==> src/rtl/dmem_arbiter.sv <==
// Arbitrates the single-port data memory between the CPU (priority) and the Wishbone slave.
// A pending Wishbone access steals one CPU cycle when idle, or forces a stall after starving.
module dmem_arbiter #(
    parameter logic [31:0] BASE_ADDR    = 32'h3000_0000,
    parameter logic [31:0] ADDR_MASK    = 32'hFFFF_FC00,
    parameter int unsigned STARVE_LIMIT = 4
) (
    input  logic        wb_clk_i,
    input  logic        wb_rst_i,
    input  logic [7:0]  cpu_addr,
    input  logic [7:0]  cpu_wdata,
    input  logic        cpu_we,
    input  logic        cpu_re,
    output logic [7:0]  cpu_rdata,
    output logic        cpu_stall,
    input  logic        wbs_stb_i,
    input  logic        wbs_cyc_i,
    input  logic        wbs_we_i,
    input  logic [3:0]  wbs_sel_i,
    input  logic [31:0] wbs_dat_i,
    input  logic [31:0] wbs_adr_i,
    output logic        wbs_ack_o,
    output logic [31:0] wbs_dat_o,
    output logic [7:0]  mem_addr,
    output logic [7:0]  mem_wdata,
    output logic        mem_we,
    input  logic [7:0]  mem_rdata
);

    typedef enum logic [1:0] {StIdle, StWait, StAccess, StAck} state_e;

    localparam logic [3:0] StarveLim = 4'(STARVE_LIMIT);

    state_e      state_q;
    logic [3:0]  starve_cnt_q;
    logic [7:0]  adr_q;
    logic [7:0]  dat_q;
    logic        we_q;
    logic        sel_q;

    logic wb_req;
    logic cpu_req;
    logic reserved;
    logic unused_bits;

    assign wb_req      = wbs_stb_i & wbs_cyc_i & ((wbs_adr_i & ADDR_MASK) == BASE_ADDR);
    assign cpu_req     = cpu_we | cpu_re;
    // Word addresses 248..255 belong to top-level MMIO.
    assign reserved    = (adr_q[7:3] == 5'b11111);
    assign unused_bits = ^{wbs_dat_i[31:8], wbs_sel_i[3:1]};

    always_ff @(posedge wb_clk_i or posedge wb_rst_i) begin
        if (wb_rst_i) begin
            state_q      <= StIdle;
            starve_cnt_q <= 4'd0;
            wbs_ack_o    <= 1'b0;
            wbs_dat_o    <= 32'h0;
            adr_q        <= 8'h00;
            dat_q        <= 8'h00;
            we_q         <= 1'b0;
            sel_q        <= 1'b0;
        end else begin
            unique case (state_q)
                StIdle: begin
                    if (wb_req) begin
                        adr_q <= wbs_adr_i[9:2];
                        dat_q <= wbs_dat_i[7:0];
                        we_q  <= wbs_we_i;
                        sel_q <= wbs_sel_i[0];
                        if (cpu_req) begin
                            state_q      <= StWait;
                            starve_cnt_q <= 4'd1;
                        end else begin
                            state_q <= StAccess;
                        end
                    end
                end
                StWait: begin
                    if (!wb_req) begin
                        state_q      <= StIdle;
                        starve_cnt_q <= 4'd0;
                    end else begin
                        adr_q <= wbs_adr_i[9:2];
                        dat_q <= wbs_dat_i[7:0];
                        we_q  <= wbs_we_i;
                        sel_q <= wbs_sel_i[0];
                        if (!cpu_req || starve_cnt_q == StarveLim) begin
                            state_q <= StAccess;
                        end else begin
                            starve_cnt_q <= starve_cnt_q + 4'd1;
                        end
                    end
                end
                StAccess: begin
                    if (!we_q) begin
                        wbs_dat_o <= {24'h0, reserved ? 8'h00 : mem_rdata};
                    end
                    wbs_ack_o    <= 1'b1;
                    starve_cnt_q <= 4'd0;
                    state_q      <= StAck;
                end
                StAck: begin
                    wbs_ack_o <= 1'b0;
                    state_q   <= StIdle;
                end
                default: state_q <= StIdle;
            endcase
        end
    end

    always_comb begin
        cpu_stall = 1'b0;
        cpu_rdata = mem_rdata;
        mem_addr  = cpu_addr;
        mem_wdata = cpu_wdata;
        mem_we    = cpu_we;
        if (state_q == StAccess) begin
            cpu_stall = 1'b1;
            cpu_rdata = 8'h00;
            mem_addr  = adr_q;
            mem_wdata = dat_q;
            mem_we    = we_q & sel_q & ~reserved;
        end
    end

endmodule

==> config.mk <==
export PLATFORM = ihp-sg13g2
export DESIGN_NAME = dmem_arbiter
export DESIGN_NICKNAME = d
export VERILOG_FILES = /design/src/rtl/dmem_arbiter.sv
export SDC_FILE = /design/constraint.sdc
export NUM_CORES = 1
export LEC_CHECK = 0
export BUFFER_PORTS_ARGS = -buffer_cell sg13g2_buf_2
export CAP_MARGIN = 20
export CORE_ASPECT_RATIO = 1.1
export CORE_MARGIN = 20
export CORE_UTILIZATION = 30
export CTS_CLUSTER_DIAMETER = 40
export CTS_CLUSTER_SIZE = 4
export DETAILED_ROUTE_END_ITERATION = 16
export PLACE_DENSITY = 0.74
export RECOVER_POWER = 25
export SYNTH_ARGS = -nofsm -noshare
export SYNTH_HDL_FRONTEND = slang
export SYNTH_SLANG_ARGS = --single-unit
==> constraint.sdc <==
create_clock -name wb_clk_i -period 1.4 [get_ports wb_clk_i]
set_input_delay 0.21 -clock wb_clk_i [delete_from_list [all_inputs] [get_ports wb_clk_i]]
set_output_delay 0.21 -clock wb_clk_i [all_outputs]
set_load 0.01 [all_outputs]
==> results of run 1 <==
## per-stage QoR
step | cells | utilization, % | hold slack (ns) | worst slack, ns
after CTS | 332 | 43.2 | 0.139 | 0.0201
after floorplan | 222 | - | 0.287 | 0.0130
final | 332 | 43.2 | 0.148 | 0.0932
after detailed placement | 316 | 41.5 | 0.275 | 0.0293
after global routing | 332 | 43.2 | 0.132 | 0.00693
after global placement | 316 | 41.5 | 0.271 | 0.0704
## final cells by class
cell class                 instances  share of cell area [%]
multi-input combinational        127                    31.6
clock inverter                     7                   0.826
sequential                        33                    35.0
tie                               24                    3.78
inverter                           9                    1.22
timing repair buffer             123                    24.7
clock buffer                       9                    2.83
## path summary, 6_finish.rpt
path	startpoint	cells after the start	to
min in group asynchronous	wb_rst_i	2	wbs_dat_o[6]$_DFFE_PP0P_
hold reg to reg	wbs_dat_o[3]$_DFFE_PP0P_	2	wbs_dat_o[3]$_DFFE_PP0P_
hold / removal	wbs_adr_i[7]	3	adr_q[5]$_DFFE_PP0P_
setup reg to reg	state_q[0]$_DFFE_PP0P_	6	wbs_dat_o[2]$_DFFE_PP0P_
setup / recovery	state_q[0]$_DFFE_PP0P_	6	mem_addr[2]
max in group asynchronous	wb_rst_i	3	state_q[1]$_DFFE_PP0P_
## registers in the layout (all words and copies together), names as in the netlist
register and flops:
starve_cnt_q 4, sel_q 1, state_q 2, wbs_dat_o 8, dat_q 8, adr_q 8
wbs_ack_o 1, we_q 1
## synth_stat cells
cell	instances
nand4_1	5
nand2_1	24
mux2_1	28
nand3_1	4
and4_1	1
buf_8	2
and3_1	1
nand3b_1	1
buf_2	2
nand2b_1	3
dfrbpq_1	33
nor3_1	2
tielo	1
inv_1	9
or4_1	1
a21oi_1	5
mux2_2	4
or2_1	1
nor4_1	3
buf_1	25
nor4_2	2
nor2b_1	12
nor2_1	7
o21ai_1	22
xnor2_1	1
## logic make-up (layout without fill, tap and decap cells)
logic type	after synthesis	in the layout	synth area share [%]
mux	32	32	17.4
simple gates	67	67	18.1
compound gates	27	27	7.25
buf+inv	38	148	8.76
xor+xnor	1	1	0.430
other cells	1	24	0.215
flops	33	33	47.9
## power breakdown
part           total, mW  internal (mW)  switching (mW)
combinational      0.161         0.0863          0.0745
sequential          1.23           1.23      0.00000453
clock              0.476          0.250           0.226
## routing by layer
layer   track usage (%)  part of all wire [%]  up-vias
Metal5                0                     0        -
Metal2             12.8                    52      709
Metal4                0                  0.45        0
Metal1                -                     -      928
Metal3             9.62                    48       10
## what timing repair did
item / in CTS / in global routing
gates resized for setup: 3 / 2
setup endpoints to repair: 19 / 21
gates cloned: 0 / 0
## worst reg2reg max path, stage by stage, from the launching register on
cell and delay [ns]:
dfrbpq_1 0.23, inv_2 0.08, nand2_1 0.11, buf_1 0.17
nor2_1 0.28, nand2_1 0.11, o21ai_1 0.09
==> impl_metrics.tcl, run 1 <==
set metrics [dict create \
    crit_buf_inv 4 \
    final_nets 426 \
    tapCellCount 0 \
    io_pins 158 \
    dr_wl_metal3_um 4170 \
    cts_setup_buffers 0 \
    hpwlAfterDp_um 7450 \
    max_slew_margin_pct 87.9 \
    cts_tree "built" \
    worst-setup-path-type "flip-flop to primary output" \
    rsz0062_at_grt "no" \
    vias 1647 \
    grt_pass1_wl_um 12700 \
    fmax_mhz 765 \
    die_area_um2 21400 \
    cp_data_required_time_ns 1.19 \
    min_period_ns 1.31 \
    rrSetupSlack_ns 0.20 \
    avgRoutedWirePerCell_um 26.2 \
    syn_inst 199 \
    port_buffers 104 \
    htreeDepth 3 \
    drv_fanout 0 \
    regArea_um2 1620 \
    critPathTopFamily "buffers and inverters" \
    diodes 0 \
    finalPower_mw 1.87 \
    globalplace.congestion 0.609 \
    post-route-period-util_pct 93.3 \
    synth_area_leaders "dfrbpq_1 (48%), mux2_1 (15%), o21ai_1 (5.9%)" \
    multi_input_area_um2 1460 \
    post_synth_num_cell_types 25 \
    clk_pin_slew_worst_paths_ns 0.04 \
    post-synth-top-area-fraction_pct 47.9 \
    cap_violations 0 \
    ys_ff_latch 33 \
    pwr_density_cell_nw_per_um2 406 \
    netlist_area_um2 3380 \
    area_growth_pct 36.6 \
    yosys_warnings 1 \
    clock_path_buffers 2 \
    die_y_um 151 \
    worstSkewPairLatency_ns 0.22 \
    cts.sinks 33 \
    first_iter_violations 34 \
    worstSetupEndpointType "primary output" \
    antenna_found_initial 0 \
    die_width_um 141 \
    wl_um 8690 \
    core_um2 10700 \
    critPathMaxStageDelay_ns 0.23 \
    vdd_drop_max_uv 4160 \
    overflow 0 \
    ys_seq_area_share_pct 47.9 \
    outcome "complete, no violations" \
    slew_viol_final 0 \
    place_area_um2 4430 \
    ctsHoldBuffers 0 \
    drive_gt1_share_pct 38.3 \
    hold_viol 0 \
    critPathSlowestCell "dfrbpq_1" \
    cts-buffers-inserted 9 \
    drc_errors 0 \
    worstSetupStartpointType "flip-flop" \
    grtUsageTotal_pct 5.52 \
    grt_pass1_vias 1801 \
    wl_metal2_um 4480 \
    clk_root_buffer_cell "buf_4" \
    dr.pass1.iters 4 \
    fill_cells 672 \
    grt_max_degree 9 \
    worst_pin_slew_ns 0.303 \
    post_drt_via_cell_ratio 4.96 \
    wl_metal4_um 39 \
    arrival_ns 1.10 \
    leakagePower_nw 401 \
    layout_common_cells "buf_2 (106), dfrbpq_1 (33), mux2_1 (28), nand2_1 (24), tielo (24)" \
    finalSetupViolCount 0 \
    rows 28 \
    min_path_type "primary input to flip-flop" \
    fin_area_um2 4610 \
    yosysTopAreaCell "dfrbpq_1" \
    crit_path_max_fanout 7 \
    antenna_left 0 \
    finalSetupTns_ns 0 \
    postSynthAreaPerCell_um2 17.0 \
    path_cells "inv_2 -> nand2_1 -> inv_4 -> buf_4 -> mux2_1 -> buf_2" \
    finClkSkew_ns 0.00412 \
    initial_core_util_pct 31.6 \
    mostFrequentLayoutCell "buf_2" \
]
Note: power is estimated with default switching activity, not from simulation.
==> inputs of run 2 (changes only) <==
--- a/config.mk
+++ b/config.mk
@@ -10,6 +10,7 @@
 export CORE_ASPECT_RATIO = 1.1
 export CORE_MARGIN = 20
 export CORE_UTILIZATION = 30
+export CTS_BUF_LIST = sg13g2_buf_16
 export CTS_CLUSTER_DIAMETER = 40
 export CTS_CLUSTER_SIZE = 4
 export DETAILED_ROUTE_END_ITERATION = 16
==> run 2 against run 1 <==
  * Via count rose by 0.91%
  * Combinational power about the same
  * First-iteration DRC count increased by 21%
  * Final cell count unchanged
  * Critical path depth did not move
  * Design area rose by 5.5%
  * Global-route usage barely moved
  * Critical endpoint unchanged
  * Largest cell class unchanged
==> impl_metrics.tcl, run 2 (synthesized netlist as in run 1, its figures left out) <==
set metrics [dict create \
    outcome "complete, no violations" \
    metal2_usage_pct 13.2 \
    antenna_left 0 \
    overflow 0 \
    grt-busiest-layer "Metal2" \
    clk_pin_slew_worst_paths_ns 0.02 \
    dp_slack_ns 0.0293 \
    first_iter_violations 41 \
    mostFrequentLayoutCell "buf_2" \
    finClkSkew_ns 0.00436 \
    crit_path_max_fanout 7 \
    grt_max_degree 9 \
    die_y_um 151 \
    htreeDepth 3 \
    drc_errors 0 \
    cts-buffers-inserted 9 \
    holdWs_ns 0.215 \
    cp_data_required_time_ns 1.19 \
    min_path_type "primary input to flip-flop" \
    vias 1662 \
    cap_violations 0 \
    avgRoutedWirePerCell_um 26.2 \
    dr.pass1.iters 4 \
    metal4_usage_pct 0 \
    slew_viol_final 0 \
    final_nets 426 \
    grtUsageTotal_pct 5.55 \
    reg_top3 "adr_q (8), dat_q (8), wbs_dat_o (8)" \
    finalPower_mw 2.68 \
    wl_um 8700 \
    finalSetupViolCount 0 \
    fill_cells 652 \
    die_width_um 141 \
    setup_slack_ns 0.140 \
    worst-setup-path-type "flip-flop to primary output" \
    tapCellCount 0 \
    clk_root_buffer_cell "buf_16" \
    initial_core_util_pct 31.6 \
    arrival_ns 1.05 \
    worstSkewPairLatency_ns 0.16 \
    vdd_drop_max_uv 11200 \
    cts.sinks 33 \
    core_um2 10700 \
    area_growth_pct 44.2 \
    diodes 0 \
    port_buffers 104 \
    hold_viol 0 \
    globalplace.congestion 0.609 \
    regArea_um2 1620 \
    grt_pass1_wl_um 12700 \
    max_slew_margin_pct 87.5 \
    worst_pin_slew_ns 0.313 \
    fmax_mhz 794 \
    worstSetupStartpointType "flip-flop" \
    pwr_density_cell_nw_per_um2 551 \
    clock_path_buffers 2 \
    cts_tree "built" \
    grt_pass1_vias 1802 \
    drv_fanout 0 \
    worstSetupEndpointType "primary output" \
    finalSetupTns_ns 0 \
    post_drt_via_cell_ratio 5.01 \
    grt_use_metal3_pct 9.39 \
    ctsHoldBuffers 0 \
    rows 28 \
    io_pins 158 \
    place_area_um2 4430 \
    leakagePower_nw 394 \
    min_period_ns 1.26 \
    layout_common_cells "buf_2 (96), dfrbpq_1 (33), mux2_1 (28), nand2_1 (24), tielo (24)" \
    post-route-period-util_pct 90.0 \
    multi_input_area_um2 1460 \
    rsz0062_at_grt "no" \
    antenna_found_initial 0 \
    die_area_um2 21400 \
    hpwlAfterDp_um 7450 \
    drive_gt1_share_pct 35.2 \
    fin_area_um2 4870 \
]
## run 2: cell types whose count changed in the layout (fill, tap and decap cells not counted)
| cell | change |
|---|---|
| buf_1 | +10 |
| buf_16 | +9 |
| buf_2 | -10 |
| buf_4 | -9 |
| inv_2 | +1 |
| inv_4 | -1 |
## run 2: metrics by stage
step                std cells  util [%]
finish                    332      45.6
global route              332      45.6
CTS                       332      45.7
detailed placement        316      41.5
global placement          316      41.5
floorplan                 222         -
## run 2: final cells by class
type / count / area share [%]
Multi-Input combinational cell: 127 / 29.9
Inverter: 9 / 1.08
Tie cell: 24 / 3.58
Clock inverter: 7 / 0.782
Timing Repair Buffer: 123 / 23.1
Sequential cell: 33 / 33.2
Clock buffer: 9 / 8.38
## run 2: critical path: stages, from the launching register on
cell and delay (ns):
dfrbpq_1 0.22, inv_2 0.07, nand2_1 0.08, inv_2 0.10, buf_4 0.15, mux2_1 0.17
buf_2 0.09
## run 2: final timing paths
| path | depth (start not counted) | slack, ns | to | start |
|---|---|---|---|---|
| max | 6 | 0.14 | mem_addr[2] | state_q[0]$_DFFE_PP0P_ |
| min in group asynchronous | 2 | 0.40 | wbs_dat_o[5]$_DFFE_PP0P_ | wb_rst_i |
| max in group asynchronous | 3 | 0.70 | starve_cnt_q[0]$_DFFE_PP0P_ | wb_rst_i |
| min | 3 | 0.21 | adr_q[5]$_DFFE_PP0P_ | wbs_adr_i[7] |
| max reg2reg | 6 | 0.24 | wbs_dat_o[0]$_DFFE_PP0P_ | state_q[0]$_DFFE_PP0P_ |
| min reg2reg | 2 | 0.28 | wbs_dat_o[3]$_DFFE_PP0P_ | wbs_dat_o[3]$_DFFE_PP0P_ |
## run 2: repair_timing
item,in CTS,in global routing
endpoints found under the setup margin,7,10
endpoints found under the hold margin,0,0
setup buffers,0,0
resized for setup,1,2
## run 2: power breakdown
part / switching [mW] / internal [mW] / total [mW]
clock: 0.336 / 0.946 / 1.28
combinational: 0.0747 / 0.0863 / 0.161
sequential: 0.00000419 / 1.24 / 1.24
## run 2: metal layers
layer,share of wire (%),wire length [um],vias up
Metal1,-,-,932
Metal2,52,4520,714
Metal3,47,4130,16
Metal4,0.61,53,0
Metal5,0,0,-
==> inputs of run 3 (changes only) <==
==> constraint.sdc (replaced) <==
create_clock -name wb_clk_i -period 1.4 [get_ports wb_clk_i]
set_input_delay 0 -clock wb_clk_i [delete_from_list [all_inputs] [get_ports wb_clk_i]]
set_output_delay 0 -clock wb_clk_i [all_outputs]
set_load 0.01 [all_outputs]
==> run 3 against run 2 <==
  * Global-route usage hardly changed
  * Die area unchanged
  * Combinational power about the same
  * Via count barely moved
  * Register-to-register slack lost 0.06 ns
  * Sequential cell count stayed put
  * Clock-buffer cell count stayed put
  * Clock skew rose by 0.00076 ns
  * Maximum frequency is 3.7% higher
  * Total power decreased by 0.15%
==> impl_metrics.tcl, run 3 (synthesized netlist as in run 1, its figures left out) <==
set metrics [dict create \
    post-route-period-util_pct 86.8 \
    max_slew_margin_pct 88.0 \
    clk_pin_slew_worst_paths_ns 0.02 \
    worst-setup-path-type "flip-flop to flip-flop" \
    dpl.cell_count 313 \
    outcome "complete, no violations" \
    crit_path_max_fanout 8 \
    mostFrequentLayoutCell "buf_2" \
    avgRoutedWirePerCell_um 26.4 \
    fmax_mhz 823 \
    worstSetupStartpointType "flip-flop" \
    worst_pin_slew_ns 0.300 \
    rrSetupSlack_ns 0.18 \
    die_y_um 151 \
    hpwlAfterDp_um 7510 \
    worstSkewPairLatency_ns 0.16 \
    grtUsageTotal_pct 5.59 \
    slew_viol_final 0 \
    die_width_um 141 \
    hold_end "wbs_dat_o[7]$_DFFE_PP0P_" \
    port_buffers 104 \
    worstSetupEndpointType "flip-flop" \
    r2r_cells 6 \
    layout_common_cells "buf_2 (99), dfrbpq_1 (33), mux2_1 (28), nand2_1 (24), tielo (24)" \
    cp_data_required_time_ns 1.42 \
    r2r_start "state_q[0]$_DFFE_PP0P_" \
    critPathSlowestCell "nor2_1" \
    vdd_drop_max_uv 8360 \
    area_growth_pct 43.2 \
    rows 28 \
    path_cells "inv_1 -> nand2_1 -> buf_1 -> nor2_1 -> nand2_1 -> o21ai_1" \
    wl_um 8710 \
    clock_path_buffers 2 \
    reg_top3 "adr_q (8), dat_q (8), wbs_dat_o (8)" \
    crit_top_cell "nand2_1" \
    finalSetupTns_ns 0 \
    dr.pass1.iters 4 \
    globalplace.congestion 0.608 \
    cts.sinks 33 \
    leakagePower_nw 394 \
    cap_violations 0 \
    die_area_um2 21400 \
    rsz0062_at_grt "no" \
    clk_root_buffer_cell "buf_16" \
    arrival_ns 1.24 \
    drv_fanout 0 \
    post_drt_via_cell_ratio 5.03 \
    antenna_found_initial 0 \
    fin_util_pct 45.3 \
    core_um2 10700 \
    hold_viol 0 \
    htreeDepth 3 \
    grt_max_degree 9 \
    fin_cells 330 \
    overflow 0 \
    diodes 0 \
    vias 1661 \
    finalPower_mw 2.68 \
    critPathMaxStageDelay_ns 0.26 \
    drive_gt1_share_pct 35.5 \
    holdPathStages 3 \
    grt_pass1_wl_um 12800 \
    initial_core_util_pct 31.6 \
    antenna_left 0 \
    cts_tree "built" \
    finalSetupViolCount 0 \
    tapCellCount 0 \
    pwr_density_cell_nw_per_um2 554 \
    r2r-end "wbs_dat_o[4]$_DFFE_PP0P_" \
    min_period_ns 1.22 \
    min-delay-start "mem_rdata[7]" \
    min_path_type "primary input to flip-flop" \
    drc_errors 0 \
    final_nets 424 \
    cts-buffers-inserted 9 \
    io_pins 158 \
    first_iter_violations 39 \
    finClkSkew_ns 0.00512 \
    grt_pass1_vias 1794 \
]
==> run 3: cell count changes in the layout (fill, tap and decap cells not counted) <==
cell and delta:
buf_1 -4, inv_1 +1, buf_8 -2, dlygate4sd3_1 +1, buf_2 +3, inv_2 -1
==> run 3: area by class of cell <==
| type | instances | area, um^2 |
|---|---|---|
| clock buffer | 9 | 408 |
| clock inverter | 7 | 38.1 |
| fill | 664 | 5830 |
| inverter | 9 | 50.8 |
| multi-input combinational | 127 | 1460 |
| sequential | 33 | 1620 |
| tie | 24 | 174 |
| timing repair buffer | 121 | 1090 |
==> run 3: worst max path at each step <==
stage,cells past startpoint,slack (ns),startpoint,to
floorplan,5,0.22,wbs_adr_i[24],we_q$_DFFE_PP0P_
global placement,6,0.20,wbs_adr_i[24],dat_q[7]$_DFFE_PP0P_
detailed placement,7,0.19,wbs_adr_i[24],starve_cnt_q[3]$_DFFE_PP0P_
CTS,6,0.1,state_q[0]$_DFFE_PP0P_,mem_addr[2]
global route,6,0.05,state_q[0]$_DFFE_PP0P_,wbs_dat_o[3]$_DFFE_PP0P_
finish,6,0.18,state_q[0]$_DFFE_PP0P_,wbs_dat_o[4]$_DFFE_PP0P_
==> run 3: stage by stage <==
stage          hold slack (ns)  setup WS (ns)  area, um^2
6_report                0.0181          0.185        4840
5_1_grt                 0.0102         0.0485        4840
4_1_cts                 0.0134         0.0994        4850
3_5_place_dp             0.165          0.186        4390
3_3_place_gp             0.163          0.202        4390
2_1_floorplan           0.0725          0.223        3540
==> run 3: timing repair <==
item                       in CTS  in global routing
resized for setup               0                  1
setup endpoints to repair       0                  3
setup buffers                   0                  0
hold endpoints to repair        1                  0
hold buffers                    1                  0
==> run 3: worst max-delay path: cells and delay by family, from the launching register on <==
kind,cells,cell delay [ns]
buf+inv,2,0.25
simple gates,3,0.52
flops,1,0.20
compound gates,1,0.10
==> run 3: per-layer routing <==
layer / GRT usage, % / vias up / wire, um
Metal2: 13.4 / 727 / 4480
Metal5: 0 / - / 0
Metal1: - / 919 / -
Metal3: 9.36 / 15 / 4120
Metal4: 0 / 0 / 109
==> run 3: power breakdown <==
part	internal (mW)	total, mW	switching, mW
combinational	0.0874	0.162	0.0746
clock	0.946	1.28	0.331
sequential	1.24	1.24	0.00000467
